<file path="src/rtl/elevator_scheduler.sv">
// rtl/elevator_scheduler.sv - SCAN-order call scheduler with door dwell timing for the elevator car
module elevator_scheduler #(
  parameter int NUM_FLOORS  = 4,
  parameter int FLOOR_W     = 2,
  parameter int DOOR_CYCLES = 4
) (
  input  logic                  i_clock,
  input  logic                  i_reset_n,
  input  logic [NUM_FLOORS-1:0] i_call,
  input  logic [FLOOR_W-1:0]    i_current_floor,
  output logic [FLOOR_W-1:0]    o_target_floor,
  output logic                  o_door_open,
  output logic                  o_dir_up,
  output logic [NUM_FLOORS-1:0] o_pending,
  output logic                  o_busy
);

  localparam int CNT_W = $clog2(DOOR_CYCLES + 1);

  typedef enum logic [1:0] {
    S_IDLE      = 2'd0,
    S_MOVE_UP   = 2'd1,
    S_MOVE_DOWN = 2'd2,
    S_DOOR_OPEN = 2'd3
  } state_e;

  state_e                  state_q, state_d;
  logic [NUM_FLOORS-1:0]   pend_q, pend_d;
  logic [FLOOR_W-1:0]      target_q, target_d;
  logic                    door_q, door_d;
  logic                    dir_up_q, dir_up_d;
  logic [CNT_W-1:0]        cnt_q, cnt_d;

  logic                    cur_valid;
  logic [NUM_FLOORS-1:0]   cur_onehot;
  logic                    pend_here;
  logic                    any_above, any_below;
  logic [FLOOR_W-1:0]      low_above, high_below;
  logic [NUM_FLOORS-1:0]   call_eff;
  logic                    reload;
  logic                    open_door;

  // Locate the nearest pending floors above and below the car.
  always_comb begin
    cur_valid  = int'(i_current_floor) < NUM_FLOORS;
    cur_onehot = '0;
    if (cur_valid) cur_onehot[i_current_floor] = 1'b1;
    pend_here  = |(pend_q & cur_onehot);
    any_above  = 1'b0;
    low_above  = '0;
    for (int f = NUM_FLOORS - 1; f >= 0; f--) begin
      if (pend_q[f] && f > int'(i_current_floor)) begin
        any_above = 1'b1;
        low_above = FLOOR_W'(f);
      end
    end
    any_below  = 1'b0;
    high_below = '0;
    for (int f = 0; f < NUM_FLOORS; f++) begin
      if (pend_q[f] && f < int'(i_current_floor)) begin
        any_below  = 1'b1;
        high_below = FLOOR_W'(f);
      end
    end
    // A call for the floor being dwelt at extends the dwell instead of queueing.
    reload   = (state_q == S_DOOR_OPEN) && |(i_call & cur_onehot);
    call_eff = (state_q == S_DOOR_OPEN) ? (i_call & ~cur_onehot) : i_call;
  end

  // Next-state, target, direction, pending and dwell-counter decisions.
  always_comb begin
    state_d   = state_q;
    pend_d    = pend_q | call_eff;
    target_d  = target_q;
    door_d    = door_q;
    dir_up_d  = dir_up_q;
    cnt_d     = cnt_q;
    open_door = 1'b0;
    if (!cur_valid) begin
      state_d = S_IDLE;
      door_d  = 1'b0;
      cnt_d   = '0;
    end else begin
      case (state_q)
        S_IDLE: begin
          target_d = i_current_floor;
          if (pend_here) begin
            open_door = 1'b1;
          end else if (any_above && (dir_up_q || !any_below)) begin
            state_d  = S_MOVE_UP;
            dir_up_d = 1'b1;
            target_d = low_above;
          end else if (any_below) begin
            state_d  = S_MOVE_DOWN;
            dir_up_d = 1'b0;
            target_d = high_below;
          end
        end
        S_MOVE_UP: begin
          if (any_above) target_d = low_above;
          if (i_current_floor == target_q && pend_here) begin
            open_door = 1'b1;
          end else if (!any_above) begin
            state_d  = S_IDLE;
            target_d = i_current_floor;
          end
        end
        S_MOVE_DOWN: begin
          if (any_below) target_d = high_below;
          if (i_current_floor == target_q && pend_here) begin
            open_door = 1'b1;
          end else if (!any_below) begin
            state_d  = S_IDLE;
            target_d = i_current_floor;
          end
        end
        S_DOOR_OPEN: begin
          target_d = i_current_floor;
          if (reload) begin
            cnt_d = CNT_W'(DOOR_CYCLES);
          end else if (cnt_q == CNT_W'(1)) begin
            state_d = S_IDLE;
            door_d  = 1'b0;
            cnt_d   = '0;
          end else begin
            cnt_d = cnt_q - CNT_W'(1);
          end
        end
        default: state_d = S_IDLE;
      endcase
      if (open_door) begin
        state_d  = S_DOOR_OPEN;
        door_d   = 1'b1;
        cnt_d    = CNT_W'(DOOR_CYCLES);
        target_d = i_current_floor;
        pend_d   = pend_d & ~cur_onehot;
      end
    end
  end

  // State and output registers with asynchronous reset.
  always_ff @(posedge i_clock or negedge i_reset_n) begin
    if (!i_reset_n) begin
      state_q  <= S_IDLE;
      pend_q   <= '0;
      target_q <= '0;
      door_q   <= 1'b0;
      dir_up_q <= 1'b1;
      cnt_q    <= '0;
    end else begin
      state_q  <= state_d;
      pend_q   <= pend_d;
      target_q <= target_d;
      door_q   <= door_d;
      dir_up_q <= dir_up_d;
      cnt_q    <= cnt_d;
    end
  end

  assign o_target_floor = target_q;
  assign o_door_open    = door_q;
  assign o_dir_up       = dir_up_q;
  assign o_pending      = pend_q;
  assign o_busy         = (state_q != S_IDLE) || (pend_q != '0);

endmodule
</file>
<file path="config.mk">
export PLATFORM = asap7
export DESIGN_NAME = elevator_scheduler
export DESIGN_NICKNAME = d
export VERILOG_FILES = /design/src/rtl/elevator_scheduler.sv
export SDC_FILE = /design/constraint.sdc
export NUM_CORES = 1
export LEC_CHECK = 0
export CAP_MARGIN = 20
export CORE_AREA = 1 1 6.8 7
export CORNER = TC
export DETAILED_ROUTE_END_ITERATION = 8
export DIE_AREA = 0 0 7.8 8
export DONT_BUFFER_PORTS = 1
export GPL_TIMING_DRIVEN = 0
export PLACE_DENSITY = 0.7
export SLEW_MARGIN = 20
export SYNTH_ARGS = -nofsm -noshare
export SYNTH_HDL_FRONTEND = slang
export SYNTH_SLANG_ARGS = --single-unit
</file>
<file path="constraint.sdc">
# times in ps, capacitances in fF
create_clock -name i_clock -period 490 [get_ports i_clock]
set_input_delay 0 -clock i_clock [delete_from_list [all_inputs] [get_ports i_clock]]
set_output_delay 0 -clock i_clock [all_outputs]
set_load 0.5 [all_outputs]
</file>
<file path="asap7_excerpts/config.mk">
# Excerpt of asap7/config.mk
# A value set with ?= is a default, which the design's own settings replace.
export DONT_USE_CELLS          = *x1p*_ASAP7* *xp*_ASAP7*
export DONT_USE_CELLS          += SDF* ICG*
export MIN_ROUTING_LAYER       ?= M2
export MIN_CLK_ROUTING_LAYER   ?= M4
export MAX_ROUTING_LAYER       ?= M7
</file>
<file path="asap7_excerpts/tech.lef">
# Excerpt of asap7/lef/asap7_tech_1x_201209.lef
LAYER M1
  TYPE ROUTING ;
  DIRECTION VERTICAL ;
  PITCH 0.036 ;
  WIDTH 0.018 ;
END M1
LAYER M2
  TYPE ROUTING ;
  DIRECTION HORIZONTAL ;
  WIDTH 0.018 ;
  PITCH 0.045 0.036 ;
END M2
LAYER M3
  TYPE ROUTING ;
  DIRECTION VERTICAL ;
  PITCH 0.036 ;
  WIDTH 0.018 ;
END M3
LAYER M4
  TYPE ROUTING ;
  DIRECTION HORIZONTAL ;
  PITCH 0.048 ;
  WIDTH 0.024 ;
END M4
LAYER M5
  TYPE ROUTING ;
  DIRECTION VERTICAL ;
  PITCH 0.048 ;
  WIDTH 0.024 ;
END M5
LAYER M6
  TYPE ROUTING ;
  DIRECTION HORIZONTAL ;
  PITCH 0.064 ;
  WIDTH 0.032 ;
END M6
LAYER M7
  TYPE ROUTING ;
  DIRECTION VERTICAL ;
  PITCH 0.064 ;
  WIDTH 0.032 ;
  TYPE ROUTING ;
  DIRECTION VERTICAL ;
END M7
# Excerpt of asap7/lef/asap7sc7p5t_28_R_1x_220121a.lef
SITE asap7sc7p5t
  CLASS CORE ;
  SIZE 0.054 BY 0.270 ;
END asap7sc7p5t
</file>
<file path="asap7_excerpts/setRC.tcl">
# Excerpt of asap7/setRC.tcl
# kohm/um and fF/um, for estimates until the routed wires are extracted.
set_layer_rc -layer M2 -resistance 4.62311E-02 -capacitance 1.84542E-01
set_layer_rc -layer M3 -resistance 3.63251E-02 -capacitance 1.53955E-01
set_layer_rc -layer M4 -resistance 2.03083E-02 -capacitance 1.89434E-01
set_layer_rc -layer M5 -resistance 1.93005E-02 -capacitance 1.71593E-01
set_layer_rc -layer M6 -resistance 1.18619E-02 -capacitance 1.76146E-01
set_layer_rc -layer M7 -resistance 1.25311E-02 -capacitance 1.47030E-01
set_wire_rc -signal -resistance 3.23151E-02 -capacitance 1.73323E-01
set_wire_rc -clock -resistance 5.13971E-02 -capacitance 1.44549E-01
</file>
<file path="asap7_excerpts/cells.lib">
/* An excerpt, not the whole library; the values are those that the flow read. It holds, for a
   selection of cell families, the type with the most total area after synthesis (run 1). It also
   covers part of the worst setup path after layout (run 1). Some of that path's arcs have their
   delay table, with only the index points near the path's slews and loads. Of an arc's conditions,
   only those that set its delay on the path are kept. Further tables are examples, with their first
   few index points only. Units and nominal conditions, the same in each file, are given once.
   Everything else is left out. */
/* asap7/lib/NLDM/asap7sc7p5t_AO_RVT_TT_nldm_211120.lib.gz */
library (asap7sc7p5t_AO_RVT_TT_nldm_211120) {
  delay_model : table_lookup;
  capacitive_load_unit (1,ff);
  leakage_power_unit : "1pW";
  time_unit : "1ps";
  voltage_unit : "1V";
  nom_temperature : 25;
  nom_voltage : 0.7;
  operating_conditions (PVT_0P7V_25C) {
    process : 1;
    temperature : 25;
    voltage : 0.7;
  }
  cell (AO21x1_ASAP7_75t_R) {
    area : 0.08748;
    leakage_power () {
      value : 121.333;
    }
    pin (Y) {
      direction : output;
      function : "(A1 * A2) + (B)";
    }
    pin (A1) {
      direction : input;
      capacitance : 0.556025;
    }
    pin (A2) {
      direction : input;
      capacitance : 0.57002;
    }
    pin (B) {
      direction : input;
      capacitance : 0.570737;
    }
  }
}
/* asap7/lib/NLDM/asap7sc7p5t_INVBUF_RVT_TT_nldm_220122.lib.gz */
library (asap7sc7p5t_INVBUF_RVT_TT_nldm_211120) {
  lu_table_template (delay_template_7x7_x1) {
    variable_1 : input_net_transition;
    variable_2 : total_output_net_capacitance;
  }
  cell (BUFx2_ASAP7_75t_R) {
    area : 0.0729;
    pin (Y) {
      direction : output;
      function : "A";
      timing () {
        related_pin : "A";
        timing_sense : positive_unate;
        timing_type : combinational;
        cell_rise (delay_template_7x7_x1) {
          index_1 ("5, 10, 20");
          index_2 ("1.44, 2.88, 5.76");
          values ( \
            "17.1391, 20.4947, 26.5415", \
            "18.9382, 22.2233, 28.3809", \
            "22.2077, 25.515, 31.5351" \
          );
        }
      }
    }
    pin (A) {
      direction : input;
      capacitance : 0.534279;
    }
  }
  cell (INVx1_ASAP7_75t_R) {
    area : 0.04374;
    pin (Y) {
      direction : output;
      function : "!A";
      timing () {
        related_pin : "A";
        timing_sense : negative_unate;
        timing_type : combinational;
        cell_fall (delay_template_7x7_x1) {
          index_1 ("10, 20, 40");
          index_2 ("2.88, 5.76");
          values ( \
            "14.8368, 24.1492", \
            "18.4017, 27.697", \
            "24.5832, 35.049" \
          );
        }
      }
    }
    pin (A) {
      direction : input;
      capacitance : 0.619928;
    }
  }
}
/* asap7/lib/NLDM/asap7sc7p5t_OA_RVT_TT_nldm_211120.lib.gz */
library (asap7sc7p5t_OA_RVT_TT_nldm_211120) {
  lu_table_template (delay_template_7x7_x1) {
    variable_1 : input_net_transition;
    variable_2 : total_output_net_capacitance;
  }
  cell (OA21x2_ASAP7_75t_R) {
    area : 0.10206;
    leakage_power () {
      value : 177.822;
    }
    pin (Y) {
      direction : output;
      function : "(A1 * B) + (A2 * B)";
      timing () {
        related_pin : "A1";
        timing_sense : positive_unate;
        timing_type : combinational;
        cell_fall (delay_template_7x7_x1) {
          index_1 ("10, 20, 40");
          index_2 ("2.88, 5.76, 11.52");
          values ( \
            "28.5936, 34.3381, 44.4101", \
            "31.1131, 36.8611, 46.9376", \
            "35.7356, 41.5246, 51.5884" \
          );
        }
      }
      timing () {
        related_pin : "B";
        timing_sense : positive_unate;
        timing_type : combinational;
        when : "(A1 * !A2)";
        cell_rise (delay_template_7x7_x1) {
          index_1 ("40, 80");
          index_2 ("1.44, 2.88, 5.76");
          values ( \
            "29.2952, 33.0099, 39.4472", \
            "35.3927, 39.2085, 45.718" \
          );
        }
      }
    }
    pin (A1) {
      direction : input;
      capacitance : 0.554684;
    }
    pin (A2) {
      direction : input;
      capacitance : 0.584891;
    }
    pin (B) {
      direction : input;
      capacitance : 0.572654;
    }
  }
  cell (OA22x2_ASAP7_75t_R) {
    area : 0.1458;
    pin (Y) {
      direction : output;
      function : "(A1 * B1) + (A1 * B2) + (A2 * B1) + (A2 * B2)";
      timing () {
        related_pin : "B2";
        timing_sense : positive_unate;
        timing_type : combinational;
        when : "(A1 * !A2 * !B1)";
        cell_rise (delay_template_7x7_x1) {
          index_1 ("5, 10, 20, 40");
          index_2 ("1.44, 2.88");
          values ( \
            "21.915, 25.6128", \
            "23.1353, 26.8244", \
            "25.4829, 29.1551", \
            "29.5218, 33.2788" \
          );
        }
      }
    }
    pin (A1) {
      direction : input;
      capacitance : 0.547235;
    }
    pin (A2) {
      direction : input;
      capacitance : 0.585863;
    }
    pin (B1) {
      direction : input;
      capacitance : 0.500152;
    }
    pin (B2) {
      direction : input;
      capacitance : 0.554659;
    }
  }
}
/* asap7/lib/NLDM/asap7sc7p5t_SEQ_RVT_TT_nldm_220123.lib */
library (asap7sc7p5t_SEQ_RVT_TT_nldm_220123) {
  lu_table_template (delay_template_7x7) {
    variable_1 : input_net_transition;
    variable_2 : total_output_net_capacitance;
  }
  power_lut_template (passive_power_template_7x1) {
    variable_1 : input_transition_time;
  }
  cell (DFFASRHQNx1_ASAP7_75t_R) {
    area : 0.37908;
    leakage_power () {
      value : 288.555;
    }
    pin (QN) {
      direction : output;
      function : "IQN";
      timing () {
        related_pin : "CLK";
        timing_sense : non_unate;
        timing_type : rising_edge;
        cell_rise (delay_template_7x7) {
          index_1 ("20, 40");
          index_2 ("2.88, 5.76");
          values ( \
            "70.0939, 84.197", \
            "75.668, 89.7751" \
          );
        }
      }
    }
    pin (CLK) {
      direction : input;
      capacitance : 0.462899;
      internal_power () {
        when : "(!D * !RESETN * !SETN * !QN)";
        rise_power (passive_power_template_7x1) {
          index_1 ("5, 10, 20");
          values ( \
            "0.267014, 0.264108, 0.259228" \
          );
        }
      }
    }
    pin (D) {
      direction : input;
      capacitance : 0.561679;
    }
    pin (RESETN) {
      direction : input;
      capacitance : 0.73979;
    }
    pin (SETN) {
      direction : input;
      capacitance : 1.07945;
    }
    ff (IQN,IQNN) {
      clear : "!SETN";
      clocked_on : "CLK";
      next_state : "!D";
      preset : "!RESETN";
    }
  }
}
/* asap7/lib/NLDM/asap7sc7p5t_SIMPLE_RVT_TT_nldm_211120.lib.gz */
library (asap7sc7p5t_SIMPLE_RVT_TT_nldm_211120) {
  lu_table_template (delay_template_7x7_x1) {
    variable_1 : input_net_transition;
    variable_2 : total_output_net_capacitance;
  }
  power_lut_template (power_template_7x7_x1) {
    variable_1 : input_transition_time;
    variable_2 : total_output_net_capacitance;
  }
  cell (NAND2x1_ASAP7_75t_R) {
    area : 0.08748;
    leakage_power () {
      value : 91.2355;
    }
    pin (Y) {
      direction : output;
      function : "(!A) + (!B)";
      timing () {
        related_pin : "B";
        timing_sense : negative_unate;
        timing_type : combinational;
        cell_rise (delay_template_7x7_x1) {
          index_1 ("10, 20");
          index_2 ("2.88, 5.76");
          values ( \
            "19.0423, 30.5922", \
            "22.6515, 34.1504" \
          );
        }
      }
      internal_power () {
        related_pin : "B";
        rise_power (power_template_7x7_x1) {
          index_1 ("5, 10");
          index_2 ("0.72, 1.44, 2.88");
          values ( \
            "0.193895, 0.201608, 0.207855", \
            "0.186267, 0.19231, 0.1993" \
          );
        }
      }
    }
    pin (A) {
      direction : input;
      capacitance : 0.990183;
    }
    pin (B) {
      direction : input;
      capacitance : 0.990331;
    }
  }
}
</file>
======== Word level (Yosys, flattened, before mapping) ========
Index checks and enable logic that the tools add are counted.
word-level totals
  bits in registers ....................... 13
  input port bits ......................... 8
  output and inout port bits .............. 9
  word-level logic and storage cells ...... 111
cells by class
  add/subtract/negate cells ............... 1
  magnitude comparators ................... 8
  equality and inequality tests ........... 14
  mux-type cells .......................... 50
  bitwise operators ....................... 7
  reduce and logical (&&, ||, !) cells .... 25
operator list
  cell                   count
  $mux W2                24
  $and A4 B4 Y4          4
  $mux W1                16
  $pmux W2 S4            2
  $ne A3 B3 Y1 const B   5
  $mux W3                4
  $logic_and A1 B1 Y1    10
  $mux W4                2
  $reduce_and A8 Y1      1
  $reduce_bool A2 Y1     4
  $reduce_or A4 Y1       2
  $reduce_and A3 Y1      2
  $eq A2 B2 Y1 const B   2
  $gt A2 B2 Y1 const A   2
  $lt A1 B2 Y1 const A   2
  $ne A4 B4 Y1 const B   1
  $not A4 Y4             1
  $or A4 B4 Y4           1
  $reduce_bool A4 Y1     1
  $eq A3 B1 Y1 const B   1
  $lt A2 B3 Y1 const B   1
  $ne A3 B1 Y1 const B   1
  $ne A3 B2 Y1 const B   1
  $sub A3 B1 Y3 const B  1
  13 further kinds       14

======== Longest topological paths before layout ========
Gate-level depths: netlist (run 1).
  word-level depth ........................ 12
  mapped depth ............................ 8

======== Worst setup path after synthesis (run 1) ========
OpenSTA, ideal clock, no wires.
  kind .................................... flip-flop to flip-flop
  start ................................... reg pend_q[0] (netlist: o_pending[0])
  end ..................................... reg target_q[1] (netlist: o_target_floor[1])
  arrival ................................. 240.1 ps
  required time ........................... 481.5 ps
  path slack .............................. 241.3 ps
  cell stages (with the launch flop) ...... 7
  period minus slack after synthesis ...... 248.7 ps
  path through ............................ DFFASRHQNx1 -> INVx1 -> OA211x2 -> OA21x2 -> AND2x2 -> AO221x1 -> OA22x2
between the ends
  longest elaborated chain between the ends .. 11
  elaborated cells between the ends (all ways) .. 22
  those cells by class .................... 15 x mux; 1 x bitwise; 6 x reduce/logical
ends and longest elaborated chain
  item                    line  source
  start, declared         28    logic [NUM_FLOORS-1:0] pend_q, pend_d;
  start signal, assigned  152   pend_q <= pend_d;
  $logic_and A1 B1 Y1     60    if (pend_q[f] && f < int'(i_current_floor)) begin
  $mux W1 (3 in series)   60
  $logic_not A1 Y1        n/a
  $logic_or A1 B1 Y1      89    end else if (any_above && (dir_up_q || !any_below)) begin
  $logic_and A1 B1 Y1     89
  $mux W2                 89
  $mux W2                 87    if (pend_here) begin
  $pmux W2 S4             84    case (state_q)
  $mux W2 *               131   if (open_door) begin
  via target_d[1]         29    logic [FLOOR_W-1:0] target_q, target_d;
  end signal, assigned    153   target_q <= target_d;
  end, declared           29
The timed path passes the listed nets; every way through them passes the cells marked *.
A chain may end at the register's enable or synchronous reset.

======== Final worst setup path (run 1) ========
  start ................................... reg pend_q[0] (netlist: o_pending[0])
  end ..................................... reg pend_q[0] (netlist: o_pending[0])
between the ends
  longest elaborated chain between the ends .. 6
  elaborated cells between the ends (all ways) .. 9
  those cells by class .................... 4 x mux; 3 x bitwise; 2 x reduce/logical
ends and longest elaborated chain
  item                 line      source
  $and A4 B4 Y4        48        pend_here = |(pend_q & cur_onehot);
  $reduce_or A4 Y1     48
  $logic_and A1 B1 Y1  101, 110
  $mux W1              101, 110
  $pmux W1 S2          84
  $mux W4 *            131
  via pend_d[0]        28
Marks and branches as above.

======== Cells and area after synthesis (run 1), for the excerpt's cell types ========
cells by type
  library cell                   count  area of all instances (um^2)
  DFFASRHQNx1                    13     4.928
  NAND2x1                        15     1.312
  OA21x2                         11     1.123
  AO21x1                         10     0.875
  INVx1                          17     0.744
  OA22x2                         3      0.437
  BUFx2                          2      0.146
  types not in the excerpt (22)  71     7.713
  all cells                      142    17.277

======== Cell delays on the worst setup path of the routed design (run 1) ========
Extracted parasitics: loads include the wires, and delays are computed at the effective capacitance, not at the whole load.
launch
  kind .................................... flip-flop to flip-flop
  launch clock arrival .................... 42.5 ps
arcs
  library cell  arc      edge in and out  input wire delay (ps)  input transition (ps)  fanout  load capacitance (fF)  cell delay (ps)  arrival at the output (ps)
  DFFASRHQNx1   CLK->QN  rise->rise       0.0                    26.1                   4       2.91                   71.8             114.3
  INVx1         A->Y     rise->fall       0.1                    39.9                   7       4.73                   31.0             145.5
  OA211x2       A2->Y    fall->fall       0.5                    41.0                   2       1.84                   43.8             189.7
  OA21x2        A1->Y    fall->fall       0.1                    16.9                   3       2.88                   30.2             220.0
  NAND2x1       B->Y     fall->rise       0.3                    16.5                   4       3.84                   24.9             245.2
  OA21x2        B->Y     rise->rise       0.4                    43.6                   1       0.79                   28.1             273.7
  OA22x2        B2->Y    rise->rise       0.1                    10.3                   1       0.66                   21.2             295.0
  BUFx2         A->Y     rise->rise       0.1                    9.7                    1       0.66                   17.0             312.1
end of the path
  arrival ................................. 312.2 ps
  required time ........................... 519.9 ps
  path slack .............................. 207.7 ps

==> reports/results.txt, run 1 <==
Post-detail-place hpwl: 276 um
Flops & latches, synth: 13
Status: finished clean
Multi-input logic area: 10.2 um^2
HP Class: in2reg
FF-to-FF setup slack: 208 ps
Total wire length: 356 um
Wirelength per Cell: 1.67 um
Remaining antenna violation count: 0
Simple-Gate Fraction of Synth Area: 21.9%
Compound-gate portion of the synthesized area: 35.5%
Root Driver: BUFx2
DR iter-0 viols: 9
Worst skew pair latency: 43 ps
Ant diodes: 0
Die Width: 7.80 um
Synth warn: 1
Post-synthesis adder-cell area fraction: 0%
Maximum vdd ir drop: 7.14 mV
CTS sink count: 13
Crit path max fanout: 7
Dominant cells by area after synthesis: DFFASRHQNx1 29%, NAND2x1 7.6%, OA21x2 6.5%
Total track usage: 7.33%
Die ar.: 62.4 um^2
DR vias/cell: 6.55
Slew @ Worst Pin: 63.6 ps
FF/Latch Area: 4.93 um^2
Post-CTS setup buffers: 0
Fin. max-slew vios: 0
Largest net degree at the start of global routing: 14
Dpl ws: 223 ps
NetSw: 91.5 uW
Syn avg cell area: 0.122 um^2
Worst endpoint required time: 520 ps
Layout area overhead: 17.3%
CTS tree: done
Worst Skew: 3.28 ps
Final setup TNS: 0 ps
CP Class: reg2reg
Starting density of the core: 53.2%
Routed M2 length: 118 um
Drc violations: 0
CTS HTree Levels: 1
Row cnt: 21
# Max-Cap Violations: 0
Final period utilization: 57.6%
Cells after Synth: 142
I/O Pins: 17
Logic pwr share: 63.3%
CP Capture Type: flop
Largest family of logic cells by synthesized area: compound AO/OA/AOI/OAI gates
M3 WL: 191 um
Pwr Density: 10,700 mW/mm^2
Hold slack final: 2.82 ps
Fill count: 197
Highest Signal Layer: M5
Pleak: 14.4 nW
Bufs on Longest Clock Path: 2
Final Hold Vio Count: 0
Pre-antenna DRT Iters: 2
Clock power share: 8.8%
Core area: 32.5 um^2
Setup ws final: 208 ps
Top-area cell type share of the netlist area: 28.5%
Post-synthesis xor/xnor area fraction: 1.86%
Largest area contributor in the netlist: DFFASRHQNx1
Internal: 126 uW
Port buffer count: 0
Slew headroom: 80.1%
First-pass GRT wire length: 595 um
Synth Cell Area: 17.3 um^2
Endpoints failing setup: 0
Die height: 8 um
Nets: 180
Sw Share: 42.0%
Vias in the first global route: 1,405
RSZ-0062 raised after global routing: false
CP Launch Type: flop
Distinct cells, synth: 29
Worst Path Arrival: 312 ps
Clk slew on worst S/H paths: 26 ps
Gpl congestion: 0.479
Crit path time final: 282 ps
CTS buffer count: 3
Routed M4 length: 33 um
Share of layout cells above drive strength 1: 38.6%
Fmax: 3540 MHz
Sequential share of the synthesized area: 28.5%
Sequential share of power: 27.9%
Gr ovfl total: 0
Vias: 1,396
cell type report:
cell class,instances,share of cell area (%)
buffer,8,5.04
clock buffer,4,1.44
inverter,22,5.11
multi-input combinational,98,50.6
sequential,13,24.3
tap,42,6.04
tie,13,2.81
timing repair buffer,13,4.68
Yosys cell counts:
cell,n
BUFx6f,3
DFFASRHQNx1,13
OR4x1,2
AO221x1,2
OR3x1,4
INVx2,5
AOI22x1,2
OA21x2,11
NAND2x2,1
AND2x2,8
INVx1,17
OAI21x1,5
AO22x1,2
TIEHIx1,1
BUFx3,2
AO222x2,1
OA22x2,3
XOR2x2,2
NAND2x1,15
BUFx2,2
AOI21x1,7
AND4x1,2
AO32x1,5
AND3x1,2
AO21x1,10
OR2x2,4
BUFx12f,1
OA211x2,6
NOR2x1,4
timing repair:
item / in CTS / in global routing
hold endpoints to repair: 17 / 0
gates resized for setup: 0 / 0
hold buffers: 13 / 0
routing by layer:
layer / vias to the layer above / track usage (%)
M7: - / 0
M2: 757 / 14.6
M5: 0 / 2.32
M3: 85 / 16.7
M1: 537 / -
M4: 17 / 1.63
M6: 0 / 0
stage by stage:
stage               instances  utilization, %  cell area [um^2]  total power [mW]
floorplan                 154               -              17.8             0.182
global placement          196            58.6              19.0             0.194
detailed placement        196            58.6              19.0             0.196
CTS                       213            62.4              20.3             0.218
global route              213            62.4              20.3             0.226
finish                    213            62.4              20.3             0.218
registers in the layout, indices dropped and copies added (netlist names):
signal          flops
o_dir_up            1
o_door_open         1
state_q             2
cnt_q               3
o_target_floor      2
o_pending           4
critical path: stages (launching register included):
cell and delay, ps:
DFFASRHQNx1 72, INVx1 31, OA211x2 44, OA21x2 30, NAND2x1 25, OA21x2 28, OA22x2 21, BUFx2 17
layout by cell type (no fill, tap or decap), drive strengths merged:
master / Yosys / final
AO222: 1 / 1
AO221: 2 / 2
OA22: 3 / 3
OAI21: 5 / 5
AO32: 5 / 5
OR3: 4 / 4
AOI22: 2 / 2
OR4: 2 / 2
NAND2: 16 / 16
AND3: 2 / 2
AND2: 8 / 8
DFFASRHQN: 13 / 13
AND4: 2 / 2
AO21: 10 / 10
OA21: 11 / 11
NOR2: 4 / 4
AO22: 2 / 2
XOR2: 2 / 2
TIEHI: 1 / 13
BUF: 8 / 25
INV: 22 / 22
AOI21: 7 / 7
OR2: 4 / 4
OA211: 6 / 6
cell families after synthesis:
logic type                count (synthesis)
xor gates and xnor gates                  2
DFF                                      13
and+or+nand+nor                          42
AOI/OAI and AO/OA                        54
buffers and inverters                    30
other                                     1
final timing paths:
path,endpoint,start,cells after the start
min in group asynchronous,o_pending[1],i_reset_n,4
min,o_pending[3],i_call[3],5
max,o_pending[0],o_pending[0],7
min reg2reg,cnt_q[2],cnt_q[2],1
max reg2reg,o_pending[0],o_pending[0],7
max in group asynchronous,o_dir_up,i_reset_n,4
power groups by stage:
stage	clock (mW)	combinational (mW)	sequential, mW
final	0.0192	0.138	0.0607
after global routing	0.0207	0.144	0.0616
after CTS	0.0197	0.138	0.0608
after floorplan	0	0.122	0.0599
after detailed placement	0	0.134	0.0618
after global placement	0	0.132	0.0616
No activity file was read; power rests on OpenSTA's default activity.
==> run 2, diff against run 1 <==
==> constraint.sdc (replaced) <==
# times in ps, capacitances in fF
create_clock -name i_clock -period 280 [get_ports i_clock]
set_input_delay 0 -clock i_clock [delete_from_list [all_inputs] [get_ports i_clock]]
set_output_delay 0 -clock i_clock [all_outputs]
set_load 0.5 [all_outputs]
==> reports/results.txt, run 2 (synthesized netlist as in run 1, its figures left out) <==
Setup crit start: o_pending[0] (unchanged)
Die height: 8 um (unchanged)
CP top delay family: compound AO/OA/AOI/OAI gates (unchanged)
Placed cell area: 19.0 um^2 (unchanged)
FF-to-FF Start: o_pending[0] (unchanged)
Vias: 1,379 (was 1,396)
FF-to-FF End: o_target_floor[1] (was o_pending[0])
Crit path time final: 269 ps (was 282 ps)
CTS sink count: 13 (unchanged)
Layout area overhead: 17.3% (unchanged)
Remaining antenna violation count: 0 (unchanged)
FF-to-FF setup slack: 11 ps (was 208 ps)
Share of layout cells above drive strength 1: 38.6% (unchanged)
CP Depth: 6 (was 7)
Maximum vdd ir drop: 12.5 mV (was 7.14 mV)
Logic pwr share: 63.2% (was 63.3%)
Pwr Density: 18,700 mW/mm^2 (was 10,700 mW/mm^2)
CP Capture Type: flop (unchanged)
Starting density of the core: 53.2% (unchanged)
Slew headroom: 80.2% (was 80.1%)
I/O Pins: 17 (unchanged)
Post-detail-place hpwl: 276 um (unchanged)
Final Hold Vio Count: 0 (unchanged)
Grt peak-use layer: M3 (unchanged)
Nets: 180 (unchanged)
CP Launch Type: flop (unchanged)
M2 usage: 14.6% (unchanged)
Gpl congestion: 0.479 (unchanged)
Critical Path Max Stage Delay: 74 ps (was 72 ps)
Crit path max fanout: 7 (unchanged)
Gr ovfl total: 0 (unchanged)
Ant diodes: 0 (unchanged)
NetSw: 160 uW (was 91.5 uW)
Post-CTS setup buffers: 0 (unchanged)
DR iter-0 viols: 22 (was 9)
Post-route design area: 20.3 um^2 (unchanged)
CP Class: reg2reg (unchanged)
Sequential share of power: 28.0% (was 27.9%)
Pre-antenna DRT Iters: 2 (unchanged)
Drc violations: 0 (unchanged)
HP Class: in2reg (unchanged)
Root Driver: BUFx2 (unchanged)
Critical-path top delay cell: DFFASRHQNx1 (unchanged)
Worst endpoint required time: 309 ps (was 520 ps)
Row cnt: 21 (unchanged)
Total wire length: 356 um (unchanged)
Sw Share: 42.1% (was 42.0%)
GR Util M3: 16.7% (unchanged)
Critical-path cell list: INVx1 -> OA211x2 -> OA21x2 -> AND2x2 -> AO221x1 -> OA22x2 (was INVx1 -> OA211x2 -> OA21x2 -> NAND2x1 -> OA21x2 -> OA22x2 -> BUFx2)
Final setup TNS: 0 ps (unchanged)
# Max-Cap Violations: 0 (unchanged)
Wirelength per Cell: 1.67 um (unchanged)
First-pass GRT wire length: 595 um (unchanged)
RSZ-0062 raised after global routing: false (unchanged)
Worst Skew: 3.16 ps (was 3.28 ps)
DR vias/cell: 6.47 (was 6.55)
CTS HTree Levels: 1 (unchanged)
Worst skew pair latency: 43 ps (about the same)
Clock power share: 8.8% (about the same)
Grt M4 use: 1.63% (unchanged)
Total track usage: 7.33% (unchanged)
End of the critical path: o_target_floor[1] (was o_pending[0])
Worst Path Arrival: 298 ps (was 312 ps)
Vias in the first global route: 1,405 (unchanged)
Die ar.: 62.4 um^2 (unchanged)
Port buffer count: 0 (unchanged)
Core area: 32.5 um^2 (unchanged)
Core Util, Final: 62.4% (unchanged)
Fmax: 3720 MHz (was 3540 MHz)
Internal: 220 uW (was 126 uW)
Clk slew on worst S/H paths: 26 ps (about the same)
Final period utilization: 96.1% (was 57.6%)
Status: finished clean (unchanged)
Max reg flops: 4 (unchanged)
Slew @ Worst Pin: 63.5 ps (was 63.6 ps)
Die Width: 7.80 um (unchanged)
CTS buffer count: 3 (unchanged)
Fill count: 197 (unchanged)
Endpoints failing setup: 0 (unchanged)
Fin. max-slew vios: 0 (unchanged)
Reg2reg path depth: 6 (was 7)
Pleak: 14.4 nW (about the same)
CTS tree: done (unchanged)
Most common cell after layout, fill and taps aside: BUFx2 (unchanged)
Largest net degree at the start of global routing: 14 (unchanged)
Bufs on Longest Clock Path: 2 (unchanged)
CP Buf/Inv Count: 1 (was 2)
Commonest cells after routing, fill and taps aside: 19 x BUFx2, 17 x INVx1, 15 x NAND2x1 (unchanged)
run 2: metrics by stage:
step	setup WS (ps)	total power [mW]	cells	hold WS [ps]
global route	1.07	0.394	213	1.82
floorplan	31.3	0.318	154	-26.7
detailed placement	13.4	0.342	196	-24.7
global placement	16.0	0.339	196	-25.1
finish	11.0	0.380	213	3.06
CTS	10.7	0.381	213	1.67
run 2: worst min-delay path by stage:
| stage | startpoint | to | slack [ps] | cells past startpoint |
|---|---|---|---|---|
| floorplan | i_reset_n | o_dir_up | -27 | 0 |
| global placement | i_reset_n | o_dir_up | -25 | 0 |
| detailed placement | i_reset_n | o_dir_up | -25 | 0 |
| CTS | i_call[3] | o_pending[3] | 2 | 5 |
| global route | i_call[3] | o_pending[3] | 2 | 5 |
| finish | i_call[3] | o_pending[3] | 3 | 5 |
run 2: metal layers:
layer	wire length, um	part of all wire (%)
M7	0	0
M6	0	0
M5	13	3.7
M4	32	9.0
M3	192	54
M2	118	33
run 2: timing repair:
item / CTS / global route
resized for setup: 0 / 0
endpoints found under the hold margin: 17 / 0
hold buffers: 13 / 0
run 2: worst min-delay path: stages:
cell and delay, ps:
BUFx2 16, OAI21x1 6, BUFx2 15, AO32x1 20
INVx1 7
run 2: power groups by stage:
stage                     logic, mW  registers [mW]  clock network, mW
final                         0.240           0.106             0.0335
after CTS                     0.240           0.106             0.0346
after floorplan               0.213           0.105                  0
after global placement        0.231           0.108                  0
after global routing          0.250           0.108             0.0361
after detailed placement      0.234           0.108                  0
run 2: cell type report:
class / instances / area [um^2] / area share (%)
plain buffers: 8 / 1.02 / 5.04
clock buffers: 4 / 0.292 / 1.44
inverters: 22 / 1.04 / 5.11
multi-input cells: 98 / 10.2 / 50.6
flip-flops and latches: 13 / 4.93 / 24.3
well taps: 42 / 1.22 / 6.04
tie cells: 13 / 0.569 / 2.81
repair buffers: 13 / 0.948 / 4.68
==> run 3, diff against run 2 <==
--- a/config.mk
+++ b/config.mk
@@ -8,6 +8,7 @@
 export CAP_MARGIN = 20
 export CORE_AREA = 1 1 6.8 7
 export CORNER = TC
+export CTS_BUF_LIST = BUFx16f_ASAP7_75t_R
 export DETAILED_ROUTE_END_ITERATION = 8
 export DIE_AREA = 0 0 7.8 8
 export DONT_BUFFER_PORTS = 1
==> reports/results.txt, run 3 (synthesized netlist as in run 1, its figures left out) <==
Worst skew pair latency: 36 ps (was 43 ps)
CP Class: reg2reg (unchanged)
Ant diodes: 0 (unchanged)
Clock power share: 22.6% (was 8.8%)
Pre-antenna DRT Iters: 4 (was 2)
Pleak: 15.3 nW (was 14.4 nW)
Worst endpoint required time: 310 ps (was 309 ps)
CTS buffer count: 3 (unchanged)
Endpoints failing setup: 0 (unchanged)
Critical-path cell list: INVx1 -> OA211x2 -> OA21x2 -> AND2x2 -> AO221x1 -> OA22x2 (unchanged)
Core area: 32.5 um^2 (unchanged)
Pwr Density: 21,600 mW/mm^2 (was 18,700 mW/mm^2)
Fmax: 3730 MHz (was 3720 MHz)
Vias: 1,351 (was 1,379)
Largest net degree at the start of global routing: 14 (unchanged)
Vias in the first global route: 1,371 (was 1,405)
DR vias/cell: 6.50 (was 6.47)
Die ar.: 62.4 um^2 (unchanged)
Gpl congestion: 0.479 (unchanged)
Status: finished clean (unchanged)
First-pass GRT wire length: 599 um (was 595 um)
CP Buf/Inv Count: 1 (unchanged)
Slew @ Worst Pin: 64.6 ps (was 63.5 ps)
Most common cell after layout, fill and taps aside: INVx1 (was BUFx2)
Critical Path Max Stage Delay: 66 ps (was 74 ps)
Slew headroom: 79.8% (was 80.2%)
Post-detail-place hpwl: 276 um (unchanged)
Dpl ws: 13.4 ps (unchanged)
Final period utilization: 95.9% (was 96.1%)
Fin. max-slew vios: 0 (unchanged)
Logic pwr share: 53.4% (was 63.2%)
Setup ws final: 11.6 ps (was 11.0 ps)
NetSw: 166 uW (was 160 uW)
Clk slew on worst S/H paths: 9 ps (was 26 ps)
CP Capture Type: flop (unchanged)
CTS resizes: 0 (unchanged)
Die Width: 7.80 um (unchanged)
Final Hold Vio Count: 0 (unchanged)
Worst Skew: 1.33 ps (was 3.16 ps)
Post-CTS setup buffers: 0 (unchanged)
Max reg flops: 4 (unchanged)
Sequential share of power: 24.1% (was 28.0%)
CP top delay family: compound AO/OA/AOI/OAI gates (unchanged)
Bufs on Longest Clock Path: 2 (unchanged)
Critical-path top delay cell: DFFASRHQNx1 (unchanged)
Crit path max fanout: 7 (unchanged)
Total wire length: 357 um (was 356 um)
DR iter-0 viols: 25 (was 22)
Crit path time final: 268 ps (was 269 ps)
Layout area overhead: 19.3% (was 17.3%)
Remaining antenna violation count: 0 (unchanged)
Worst Path Arrival: 298 ps (about the same)
Die height: 8 um (unchanged)
Final setup TNS: 0 ps (unchanged)
Sw Share: 37.3% (was 42.1%)
# Max-Cap Violations: 0 (unchanged)
CTS HTree Levels: 1 (unchanged)
Row cnt: 21 (unchanged)
Drc violations: 0 (unchanged)
Maximum vdd ir drop: 12.2 mV (was 12.5 mV)
Nets: 175 (was 180)
CTS sink count: 13 (unchanged)
HP Class: in2reg (unchanged)
Internal: 279 uW (was 220 uW)
Starting density of the core: 53.2% (unchanged)
Wirelength per Cell: 1.72 um (was 1.67 um)
Port buffer count: 0 (unchanged)
Gr ovfl total: 0 (unchanged)
CTS tree: done (unchanged)
I/O Pins: 17 (unchanged)
Total track usage: 7.41% (was 7.33%)
RSZ-0062 raised after global routing: false (unchanged)
Commonest cells after routing, fill and taps aside: 18 x INVx1, 15 x NAND2x1, 13 x DFFASRHQNx1, 13 x TIEHIx1, 11 x OA21x2 (was 19 x BUFx2, 17 x INVx1, 15 x NAND2x1)
Share of layout cells above drive strength 1: 36.1% (was 38.6%)
Hold buffers post-CTS: 8 (was 13)
CP Launch Type: flop (unchanged)
Root Driver: BUFx16f (was BUFx2)
==> run 3: worst paths after layout <==
check / startpoint / to / slack, ps / cells past startpoint
min in group asynchronous: i_reset_n / o_door_open / 4 / 3
hold reg to reg: cnt_q[2] / cnt_q[2] / 62 / 1
hold / removal: i_call[3] / o_pending[3] / 0.4 / 4
setup / recovery: o_pending[0] / o_target_floor[1] / 12 / 6
setup reg to reg: o_pending[0] / o_target_floor[1] / 12 / 6
max in group asynchronous: i_reset_n / o_dir_up / 238 / 3
==> run 3: final cells by class <==
type,count,area (um^2)
Clock inverter,1,0.0437
Sequential cell,13,4.93
Clock buffer,3,0.962
Tie cell,13,0.569
Multi-Input combinational cell,98,10.2
Timing Repair Buffer,8,0.583
Inverter,22,1.04
Fill cell,191,11.8
Buffer,8,1.02
Tap cell,42,1.22
==> run 3: through the flow <==
step	utilization [%]	instances	area [um^2]	total power, mW	hold slack, ps
global placement	58.6	196	19.0	0.339	-25.1
CTS	63.5	208	20.6	0.446	0.763
detailed placement	58.6	196	19.0	0.342	-24.7
global route	63.5	208	20.6	0.461	0.710
finish	63.5	208	20.6	0.445	0.445
floorplan	-	154	17.8	0.318	-26.7
==> run 3: metal layers <==
layer	vias up	global-route usage, %	routed length [um]
M4	14	2.03	28
M5	0	2.32	13
M7	-	0	0
M1	527	-	-
M6	0	0	0
M2	738	15.5	122
M3	72	16.1	192
==> run 3: worst reg2reg max path, stage by stage (launching register included) <==
cell,delay (ps)
DFFASRHQNx1,66
INVx1,31
OA211x2,44
OA21x2,30
AND2x2,31
AO221x1,34
OA22x2,26
==> run 3: power by group through the flow <==
stage                     Clock, mW  Sequential (mW)  Combinational, mW
after floorplan                   0            0.105              0.213
after global placement            0            0.108              0.231
after detailed placement          0            0.108              0.234
after CTS                     0.101            0.107              0.238
after global routing          0.104            0.109              0.248
final                         0.101            0.107              0.238
